### src/rtl/gbr_route_pkg.sv
// Shared route geometry for the GA tour datapath: packer, distance evaluator and population memory.
package gbr_route_pkg;

  localparam int N_CITIES = 30;
  localparam int CITY_W   = 5;
  localparam int ROUTE_W  = N_CITIES * CITY_W;

  typedef logic [CITY_W-1:0]  city_t;
  typedef logic [ROUTE_W-1:0] route_t;

  typedef enum logic {
    FILL = 1'b0,
    HOLD = 1'b1
  } pack_state_t;

endpackage

### src/rtl/route_perm_check.sv
// Seen-bitmap permutation checker for one route; sticky error on a duplicate or out-of-range city.
// Built only when ROUTE_PACK_PERM_CHECK_EN is defined.
`ifdef ROUTE_PACK_PERM_CHECK_EN
module route_perm_check
  import gbr_route_pkg::*;
(
  input  logic  clk,
  input  logic  rst_n,
  input  logic  clr,
  input  logic  accept,
  input  city_t city,
  output logic  err
);

  logic [N_CITIES-1:0] seen;

  always_ff @(posedge clk) begin
    if (!rst_n || clr) begin
      seen <= '0;
      err  <= 1'b0;
    end else if (accept) begin
      // Range check first so the bitmap is never indexed past its top city.
      if (city >= CITY_W'(N_CITIES)) begin
        err <= 1'b1;
      end else if (seen[city]) begin
        err <= 1'b1;
      end else begin
        seen[city] <= 1'b1;
      end
    end
  end

endmodule
`endif

### src/rtl/route_packer.sv
// Serial-to-parallel packer: 30 city indices in, one 150-bit route out, with optional permutation check.
// Optional checker enabled by defining ROUTE_PACK_PERM_CHECK_EN; otherwise out_error is tied low.
module route_packer
  import gbr_route_pkg::*;
(
  input  logic               clk,
  input  logic               rst_n,
  input  logic               flush,
  input  logic               in_valid,
  output logic               in_ready,
  input  logic [CITY_W-1:0]  in_city,
  output logic               out_valid,
  input  logic               out_ready,
  output logic [ROUTE_W-1:0] out_route,
  output logic               out_error,
  output logic [4:0]         fill_count
);

  pack_state_t state;
  logic        accept;
  logic        chk_clr;

  // Flush beats a coincident handshake, and is ignored once the route is complete.
  assign accept  = (state == FILL) && in_valid && !flush;
  assign chk_clr = ((state == FILL) && flush) || ((state == HOLD) && out_ready);

  always_ff @(posedge clk) begin
    if (!rst_n) begin
      state      <= FILL;
      fill_count <= '0;
      in_ready   <= 1'b1;
      out_valid  <= 1'b0;
      out_route  <= '0;
    end else begin
      case (state)
        FILL: begin
          if (flush) begin
            fill_count <= '0;
          end else if (in_valid) begin
            for (int k = 0; k < N_CITIES; k++) begin
              if (fill_count == 5'(k)) begin
                out_route[k*CITY_W +: CITY_W] <= in_city;
              end
            end
            if (fill_count == 5'(N_CITIES - 1)) begin
              fill_count <= '0;
              state      <= HOLD;
              in_ready   <= 1'b0;
              out_valid  <= 1'b1;
            end else begin
              fill_count <= fill_count + 5'd1;
            end
          end
        end
        HOLD: begin
          // No bypass: the handshake edge only reopens the input for the next cycle.
          if (out_ready) begin
            state     <= FILL;
            in_ready  <= 1'b1;
            out_valid <= 1'b0;
          end
        end
        default: begin
          state <= FILL;
        end
      endcase
    end
  end

`ifdef ROUTE_PACK_PERM_CHECK_EN
  route_perm_check u_perm_check (
    .clk    (clk),
    .rst_n  (rst_n),
    .clr    (chk_clr),
    .accept (accept),
    .city   (in_city),
    .err    (out_error)
  );
`else
  logic unused_chk;
  assign unused_chk = accept ^ chk_clr;
  assign out_error  = 1'b0;
`endif

endmodule

### config.mk
export PLATFORM = ihp-sg13g2
export DESIGN_NAME = route_packer
export DESIGN_NICKNAME = d
export VERILOG_FILES = /design/src/rtl/gbr_route_pkg.sv /design/src/rtl/route_perm_check.sv /design/src/rtl/route_packer.sv
export SDC_FILE = /design/constraint.sdc
export NUM_CORES = 1
export LEC_CHECK = 0
export BUFFER_PORTS_ARGS = -buffer_cell sg13g2_buf_2
export CAP_MARGIN = 5
export CORE_ASPECT_RATIO = 1.5
export CORE_MARGIN = 20
export CORE_UTILIZATION = 34
export CTS_BUF_LIST = sg13g2_buf_8
export CTS_CLUSTER_DIAMETER = 150
export DETAILED_ROUTE_END_ITERATION = 10
export GPL_ROUTABILITY_DRIVEN = 0
export GPL_TIMING_DRIVEN = 0
export PLACE_DENSITY = 0.58
export SYNTH_ARGS = -nofsm -noshare
export SYNTH_HDL_FRONTEND = slang
export SYNTH_SLANG_ARGS = --single-unit
### constraint.sdc
create_clock -name clk -period 2.94 [get_ports clk]
set_input_delay 0.441 -clock clk [delete_from_list [all_inputs] [get_ports clk]]
set_output_delay 0.441 -clock clk [all_outputs]
set_load 0.02 [all_outputs]
==> flow_summary.toml, run 1 <==
[drt]
via_per_inst = 5.17
wl_metal2_um = 18600
wl_metal3_um = 14800
drc = 0
drtAntennaViolNets = 0
routedWlPerCell_um = 27.7
drt_iter0_markers = 307
first_pass_iters = 4
wirelength_um = 34000
wl_metal4_um = 585
vias = 6334

[die]
die_area_um2 = 59700
taps = 0
fp.dieW_um = 206
initial_core_util_pct = 34.5
chipHeight_um = 289
core_area_um2 = 40800
rows = 65
io-pin-count = 168

[setup_path]
path_cells = "buf_2, buf_8, buf_1, buf_8, buf_1, buf_1, buf_1, nand2_1, o21ai_1"
cp_slowest_stage_delay_ns = 0.28
cp_common_cell = "buf_1"
crit_fanout = 8
crit_path_end_kind = "flop"
critical_path_class = "input pin to flop"
crit_slowest_cell = "buf_1"
r2r_slack_ns = 1.18
arrival_ns = 1.96
crit_required_ns = 3.12
start_kind = "input pin"

[final_layout]
nNetsFinal = 1236
syn_to_final_growth_pct = 30.7
diodes = 0
drive_gt1_share_pct = 28.5

[synth]
yosys_register_bits = 158
syn_avg_cell_area_um2 = 18.1
synth_comb_area_leader = "simple AND/OR/NAND/NOR gates"
syn_inst = 780
synthDominantCellAreaShare_pct = 54.9
post-synth-top-area-cell = "dfrbpq_1"
synth_compound_area_share_pct = 10.5
yosys_warnings = 1
synthTopCellsByArea = "dfrbpq_1 55%, nand2_1 14%, o21ai_1 9.9%"
yosys.area_share.simple_pct = 23.1
synth_xor_area_share_pct = 0
synth_mux_area_share_pct = 0
syn_area_um2 = 14100
yosysSeqAreaShare_pct = 54.9
yosysUniqueCellTypes = 24

[place]
dp_hpwl_um = 27200
io_buffers = 165
dp_slack_ns = 0.787

[sta]
max_slew.worst_pin.slew_ns = 0.339
finalWorstSetupSlack_ns = 1.16
drv_slew = 0
max_freq_ghz = 0.562
post-route-period-util_pct = 60.5
period_minus_slack_ns = 1.78
rsz0062_at_grt = "no"
hold_viol = 0
tns_ns = 0
drv_fanout = 1
worst_clock_skew_ns = 0.00406
max_slew_margin_pct = 86.5
setup_viol_count_final = 0

[grt]
grt_max_degree = 17
metal2_usage_pct = 19.6
use_metal3_pct = 11.9
metal4_usage_pct = 0.00734
grt_pass1_vias = 6634
antenna_found_initial = 0
grt_pass1_wl_um = 50000
busiest_layer = "Metal2"
grt.overflow.total = 0
track_usage_pct = 7.68

[power]
peakVddDrop_uv = 8370
p_leak_nw = 1500
power_density_nw_per_um2 = 270

[cts]
cts_setup_buffers = 0
clock_latency_ns = 0.31
clock-root-buffer = "buf_8"
cts_made_buffers = 49
ctsResizeCount = 0
cts-htree-levels = 5
postCtsHoldBufs = 0
clk_pin_slew_ns = 0.03
cts_max_path_buffers = 3
cts_num_sinks = 158
cts_tree = "done"

[run]
max-cap-violations = 0

[run_status]
violations = "max-fanout violations"
outcome = "complete, but fails checks"

[worst_hold_path]
min_path_type = "flop to flop"
-- worst max-delay path, delay by kind of cell --
kind                   cells  cell delay (ns)
AOI/OAI and AO/OA          1             0.09
buffers and inverters      7             1.31
and+or+nand+nor            1             0.11
-- area by class of cell --
class / instances / area (µm²)
multi-input cells: 528 / 4740
clock inverters: 2 / 10.9
flip-flops and latches: 158 / 7740
fillers: 2527 / 22400
plain buffers: 87 / 1570
inverters: 5 / 27.2
tie cells: 159 / 1150
clock buffers: 49 / 1160
repair buffers: 238 / 2030
-- stage by stage --
| stage | cells | area (µm²) | utilization [%] | hold WS [ns] | total power [mW] |
|---|---|---|---|---|---|
| CTS | 1226 | 18400 | 45.2 | 0.293 | 5.01 |
| floorplan | 937 | 15200 | - | 0.330 | 3.06 |
| finish | 1226 | 18400 | 45.2 | 0.289 | 4.98 |
| detailed placement | 1175 | 17300 | 42.3 | 0.284 | 3.12 |
| global placement | 1102 | 16700 | 41.0 | 0.281 | 3.10 |
| global route | 1226 | 18400 | 45.2 | 0.302 | 5.13 |
-- cell usage in the layout, fill, tap and decap left out --
cell and count:
a22oi_1 2, buf_16 2, nand4_1 2, buf_4 18
nand2b_2 2, dfrbpq_1 158, and4_1 1, and2_1 5
tiehi 158, nand2_1 273, o21ai_1 154, nand3_1 2
nand2b_1 4, nor4_2 30, nor3_1 2, a21oi_1 7
buf_2 174, tielo 1, inv_1 7, or2_1 4
nand2_2 31, nor2_1 9, buf_1 87, buf_8 93
-- cell usage after synthesis --
master,n
a21oi_1,7
a22oi_1,2
and2_1,5
and4_1,1
buf_1,14
buf_16,2
buf_2,9
buf_4,18
buf_8,44
dfrbpq_1,158
inv_1,5
nand2_1,273
nand2_2,31
nand2b_1,4
nand2b_2,2
nand3_1,2
nand4_1,2
nor2_1,9
nor3_1,2
nor4_2,30
o21ai_1,154
or2_1,4
tiehi,1
tielo,1
-- flip-flops by register name, indices dropped and copies added, names as in the netlist --
| name | count |
|---|---|
| out_route | 150 |
| fill_count | 5 |
| in_ready | 1 |
| out_valid | 1 |
| state | 1 |
-- cell families after synthesis --
kind of cell           count (synthesis)
and+or+nand+nor                      365
AOI/OAI and AO/OA                    163
DFF                                  158
buffers and inverters                 92
other                                  2
-- power by group --
group	switching (mW)	total (mW)	internal (mW)
logic	0.117	0.174	0.0563
clock network	0.667	1.89	1.22
registers	0.00252	2.92	2.92
total	0.786	4.98	4.19
-- final timing paths --
| path | endpoint | start | depth (start not counted) |
|---|---|---|---|
| setup / recovery | out_route[20]$_SDFFE_PN0P_ | rst_n | 9 |
| hold / removal | out_route[147]$_SDFFE_PN0P_ | out_route[147]$_SDFFE_PN0P_ | 2 |
| setup reg to reg | out_route[121]$_SDFFE_PN0P_ | state$_SDFF_PN0_ | 10 |
| hold reg to reg | out_route[147]$_SDFFE_PN0P_ | out_route[147]$_SDFFE_PN0P_ | 2 |
-- routing by layer --
| layer | share of wire (%) | vias to the layer above |
|---|---|---|
| Metal2 | 55 | 2867 |
| Metal5 | 0 | - |
| Metal1 | - | 3395 |
| Metal3 | 43 | 72 |
| Metal4 | 1.7 | 0 |
Power figures use the tool's default switching activity.
==> inputs of run 2 (changes only) <==
--- a/config.mk
+++ b/config.mk
@@ -5,6 +5,7 @@
 export SDC_FILE = /design/constraint.sdc
 export NUM_CORES = 1
 export LEC_CHECK = 0
+export ABC_AREA = 1
 export BUFFER_PORTS_ARGS = -buffer_cell sg13g2_buf_2
 export CAP_MARGIN = 5
 export CORE_ASPECT_RATIO = 1.5
@@ -15,7 +16,7 @@
 export DETAILED_ROUTE_END_ITERATION = 10
 export GPL_ROUTABILITY_DRIVEN = 0
 export GPL_TIMING_DRIVEN = 0
-export PLACE_DENSITY = 0.58
+export PLACE_DENSITY = 0.59
 export SYNTH_ARGS = -nofsm -noshare
 export SYNTH_HDL_FRONTEND = slang
 export SYNTH_SLANG_ARGS = --single-unit
==> constraint.sdc (replaced) <==
create_clock -name clk -period 1.7 [get_ports clk]
set_input_delay 0.255 -clock clk [delete_from_list [all_inputs] [get_ports clk]]
set_output_delay 0.255 -clock clk [all_outputs]
set_load 0.02 [all_outputs]
==> run 2 against run 1 <==
  * The flow still finishes with violations (max-fanout violations)
  * Total power increased by 73%
  * Highest routed layer unchanged
  * Flip-flop and latch count unchanged
  * Register-to-register slack got worse by 0.93 ns
  * Critical path type unchanged
==> flow_summary.toml, run 2 <==
[synth]
post-synth-top-count-cell = "nor2_1"
synthDominantCellAreaShare_pct = 57.7
syn_inst = 788
post-synth-top-area-cell = "dfrbpq_1"
syn_area_um2 = 13400
yosys_register_bits = 158
yosysSeqAreaShare_pct = 57.7
syn_avg_cell_area_um2 = 17.0
synthTopCellsByCount = "290 x nor2_1, 158 x dfrbpq_1, 73 x nor3_1"
synthTopCellsByArea = "dfrbpq_1 58%, nor2_1 16%, nor3_2 7.9%"
yosysUniqueCellTypes = 25
yosys_warnings = 1
synth_flop_cell = "dfrbpq_1"

[cts]
cts-htree-levels = 5
clock_latency_ns = 0.31
cts_made_buffers = 49
clock-root-buffer = "buf_8"
cts_setup_buffers = 0
ctsResizeCount = 0
cts_max_path_buffers = 3
postCtsHoldBufs = 0
clk_pin_slew_ns = 0.03
cts_num_sinks = 158
cts_tree = "done"

[final_layout]
diodes = 0
final_cell_area_um2 = 17400
final_common_cell = "nor2_1"
largest_register_ffs = 150
fin_cells = 1192
largest_registers = "out_route (150), fill_count (5)"
final_core_util_pct = 45.3
drive_gt1_share_pct = 29.4
syn_to_final_growth_pct = 29.9
nNetsFinal = 1202
layout_common_cells = "290 x nor2_1, 163 x buf_2, 158 x dfrbpq_1, 158 x tiehi, 73 x nor3_1"
top_register = "out_route"

[place]
dp_slack_ns = -0.147
io_buffers = 160
dp.cells = 1141
dp_hpwl_um = 27600
placed_area_um2 = 16300

[die]
chipHeight_um = 283
core_area_um2 = 38500
die_area_um2 = 57300
rows = 63
taps = 0
fp.dieW_um = 202
io-pin-count = 168
initial_core_util_pct = 34.8

[sta]
hold_viol = 0
rsz0062_at_grt = "no"
drv_fanout = 1
drv_slew = 0
holdWs_ns = 0.105
period_minus_slack_ns = 1.47
finalWorstSetupSlack_ns = 0.227
max_slew.worst_pin.slew_ns = 0.415
max_slew_margin_pct = 83.5
max_freq_ghz = 0.679
post-route-period-util_pct = 86.6
worst_clock_skew_ns = 0.00751
tns_ns = 0
setup_viol_count_final = 0

[setup_path]
start_kind = "input pin"
crit_fanout = 8
crit_path_end_kind = "flop"
arrival_ns = 1.64
critical_path_class = "input pin to flop"
crit_required_ns = 1.87

[drt]
wirelength_um = 35200
via_per_inst = 5.16
drtAntennaViolNets = 0
vias = 6154
first_pass_iters = 4
routedWlPerCell_um = 29.5
drc = 0
drt_iter0_markers = 283

[run_status]
outcome = "complete, but fails checks"
violations = "max-fanout violations"

[power]
peakVddDrop_uv = 10600
power_density_nw_per_um2 = 495
power_mw = 8.64
p_leak_nw = 1390

[grt]
grt_max_degree = 17
grt_pass1_wl_um = 51500
track_usage_pct = 8.28
grt.overflow.total = 0
grt_pass1_vias = 6631
antenna_found_initial = 0

[worst_hold_path]
min_path_type = "input pin to flop"

[run]
max-cap-violations = 0
-- run 2: critical path, cell delays in order --
cell	delay (ns)
buf_4	0.06
buf_1	0.14
inv_2	0.13
buf_2	0.13
buf_1	0.19
buf_1	0.22
buf_1	0.38
nor3_1	0.12
-- run 2: layer usage --
layer	GRT usage, %	up-vias	routed length (µm)
Metal2	21.4	2828	19500
Metal4	0	0	585
Metal3	12.7	47	15100
Metal5	0	-	0
Metal1	-	3279	-
-- run 2: kinds of logic (layout without fill, tap and decap cells) --
kind of cell | after synthesis | count (layout) | share of synthesized area, %
simple gates | 521 | 521 | 35.0
flops | 158 | 158 | 57.7
buf+inv | 83 | 330 | 5.50
compound gates | 22 | 22 | 1.51
other cells | 2 | 159 | 0.108
xor+xnor | 2 | 2 | 0.216
-- run 2: report_power, final --
part	internal [mW]	switching [mW]
logic	0.0552	0.221
clock network	2.11	1.19
registers	5.05	0.00799
-- run 2: area by class of cell --
class	count	area, µm²
plain buffers	38	350
clock buffers	49	1160
clock inverters	2	10.9
fillers	2390	21100
inverters	45	388
multi-input cells	545	4930
flip-flops and latches	158	7740
tie cells	159	1150
repair buffers	196	1710
-- run 2: path summary, 6_finish.rpt --
check / from / end / slack [ns] / cells after the start
worst max register to register: state$_SDFF_PN0_ / out_route[84]$_SDFFE_PN0P_ / 0.25 / 8
worst min-delay path: rst_n / out_route[116]$_SDFFE_PN0P_ / 0.11 / 3
worst max-delay path: rst_n / out_route[114]$_SDFFE_PN0P_ / 0.23 / 8
worst min register to register: out_route[50]$_SDFFE_PN0P_ / out_route[50]$_SDFFE_PN0P_ / 0.30 / 2
==> inputs of run 3 (changes only) <==
--- a/config.mk
+++ b/config.mk
@@ -16,7 +16,7 @@
 export DETAILED_ROUTE_END_ITERATION = 10
 export GPL_ROUTABILITY_DRIVEN = 0
 export GPL_TIMING_DRIVEN = 0
-export PLACE_DENSITY = 0.59
+export PLACE_DENSITY = 0.62
 export SYNTH_ARGS = -nofsm -noshare
 export SYNTH_HDL_FRONTEND = slang
 export SYNTH_SLANG_ARGS = --single-unit
==> run 3 against run 2 <==
  * The run still ends with max-fanout violations unresolved
  * Non-clock buffer count stayed put
  * Flip-flop and latch count stayed put
  * Wire length is 1.9% lower
  * Core utilization stayed put
  * Worst setup slack better by 0.034 ns
  * Worst hold slack better by 0.012 ns
  * Sequential share of layout area stayed put
  * Sequential power hardly changed
  * Design area stayed put
  * Critical path type is now flop to flop
==> flow_summary.toml, run 3 (same netlist as run 2, synthesis figures left out) <==
[setup_path]
cp_num_buf_inv = 3
critical_path_class = "flop to flop"
start_kind = "flop"
cp_slowest_stage_delay_ns = 0.24
arrival_ns = 1.61
crit_slowest_cell = "buf_1"
crit_required_ns = 1.87
crit_fanout = 8
r2r_slack_ns = 0.26
worst_path_dominant_cell_family = "simple AND/OR/NAND/NOR gates"
path_cells = "nor2_2, nand2_2, nor2_2, buf_8, buf_1, nand2_2, inv_4, nor2_1, nor3_2"
crit_path_end_kind = "flop"

[final_layout]
diodes = 0
fillers = 2405
final_common_cell = "nor2_1"
largest_registers = "out_route (150), fill_count (5)"
syn_to_final_growth_pct = 29.9
largest_register_ffs = 150
fin_cells = 1192
multiInputGateArea_um2 = 4930
top_register = "out_route"
nNetsFinal = 1202
drive_gt1_share_pct = 29.4
layout_common_cells = "290 x nor2_1, 163 x buf_2, 158 x dfrbpq_1, 158 x tiehi, 73 x nor3_1"
regArea_um2 = 7740

[cts]
clock-root-buffer = "buf_8"
cts_made_buffers = 49
postCtsHoldBufs = 0
clk_pin_slew_ns = 0.03
clock_latency_ns = 0.31
ctsResizeCount = 0
cts_tree = "done"
cts_max_path_buffers = 3
cts_num_sinks = 158
cts-htree-levels = 5
cts_setup_buffers = 0

[die]
fp.dieW_um = 202
rows = 63
die_area_um2 = 57300
core_area_um2 = 38500
chipHeight_um = 283
io-pin-count = 168
initial_core_util_pct = 34.8
taps = 0

[sta]
period_minus_slack_ns = 1.44
max_slew_margin_pct = 85.0
tns_ns = 0
setup_viol_count_final = 0
finalWorstSetupSlack_ns = 0.261
post-route-period-util_pct = 84.7
drv_fanout = 1
worst_clock_skew_ns = 0.00508
drv_slew = 0
max_slew.worst_pin.slew_ns = 0.376
hold_viol = 0
rsz0062_at_grt = "no"
max_freq_ghz = 0.695

[power]
p_leak_nw = 1390
power_density_nw_per_um2 = 493
power_mw = 8.60
peakVddDrop_uv = 8590

[drt]
wl_metal4_um = 728
drtAntennaViolNets = 0
wl_metal3_um = 15000
wl_metal2_um = 18800
drc = 0
vias = 6126
first_pass_iters = 4
wirelength_um = 34500
via_per_inst = 5.14
drt_iter0_markers = 258
routedWlPerCell_um = 29.0

[run]
max-cap-violations = 0

[place]
dp_hpwl_um = 27400
dp_slack_ns = -0.0628
io_buffers = 160
dp.cells = 1141

[grt]
grt_pass1_wl_um = 50000
grt.overflow.total = 0
antenna_found_initial = 0
track_usage_pct = 8.04
grt_pass1_vias = 6510
grt_max_degree = 17

[worst_hold_path]
min_path_type = "input pin to flop"

[run_status]
outcome = "complete, but fails checks"
violations = "max-fanout violations"
## run 3: cell counts in the layout (fill, tap and decap cells not counted)
No cell type changed its count.
## run 3: where the power goes
group | internal [mW] | switching (mW)
clock network | 2.11 | 1.15
logic | 0.0552 | 0.218
registers | 5.05 | 0.00743
## run 3: routing by layer
metal / GRT usage (%) / share of wire (%)
Metal5: 0 / 0.12
Metal4: 0 / 2.1
Metal3: 12.5 / 43
Metal2: 20.5 / 54
## run 3: final timing paths
path / start / endpoint / cells after the start
max reg2reg: state$_SDFF_PN0_ / out_route[138]$_SDFFE_PN0P_ / 9
min: rst_n / out_route[115]$_SDFFE_PN0P_ / 3
min reg2reg: out_route[50]$_SDFFE_PN0P_ / out_route[50]$_SDFFE_PN0P_ / 2
max: state$_SDFF_PN0_ / out_route[138]$_SDFFE_PN0P_ / 9
## run 3: cell type report
| type | instances | share of cell area [%] |
|---|---|---|
| flip-flops and latches | 158 | 44.4 |
| multi-input cells | 545 | 28.3 |
| repair buffers | 196 | 9.82 |
| clock buffers | 49 | 6.63 |
| tie cells | 159 | 6.62 |
| inverters | 45 | 2.23 |
| plain buffers | 38 | 2.01 |
| clock inverters | 2 | 0.0624 |
## run 3: through the flow
step | hold slack (ns) | util (%) | instance area (µm²)
3_3_place_gp | 0.294 | 41.6 | 16000
2_1_floorplan | 0.333 | - | 14600
4_1_cts | 0.0808 | 45.3 | 17400
5_1_grt | 0.0844 | 45.3 | 17400
6_report | 0.118 | 45.3 | 17400
3_5_place_dp | 0.296 | 42.2 | 16300
## run 3: worst min-delay path, delay by kind of cell
kind,cells,cell delay (ns)
simple gates,1,0.03
buf+inv,1,0.06
compound gates,1,0.04
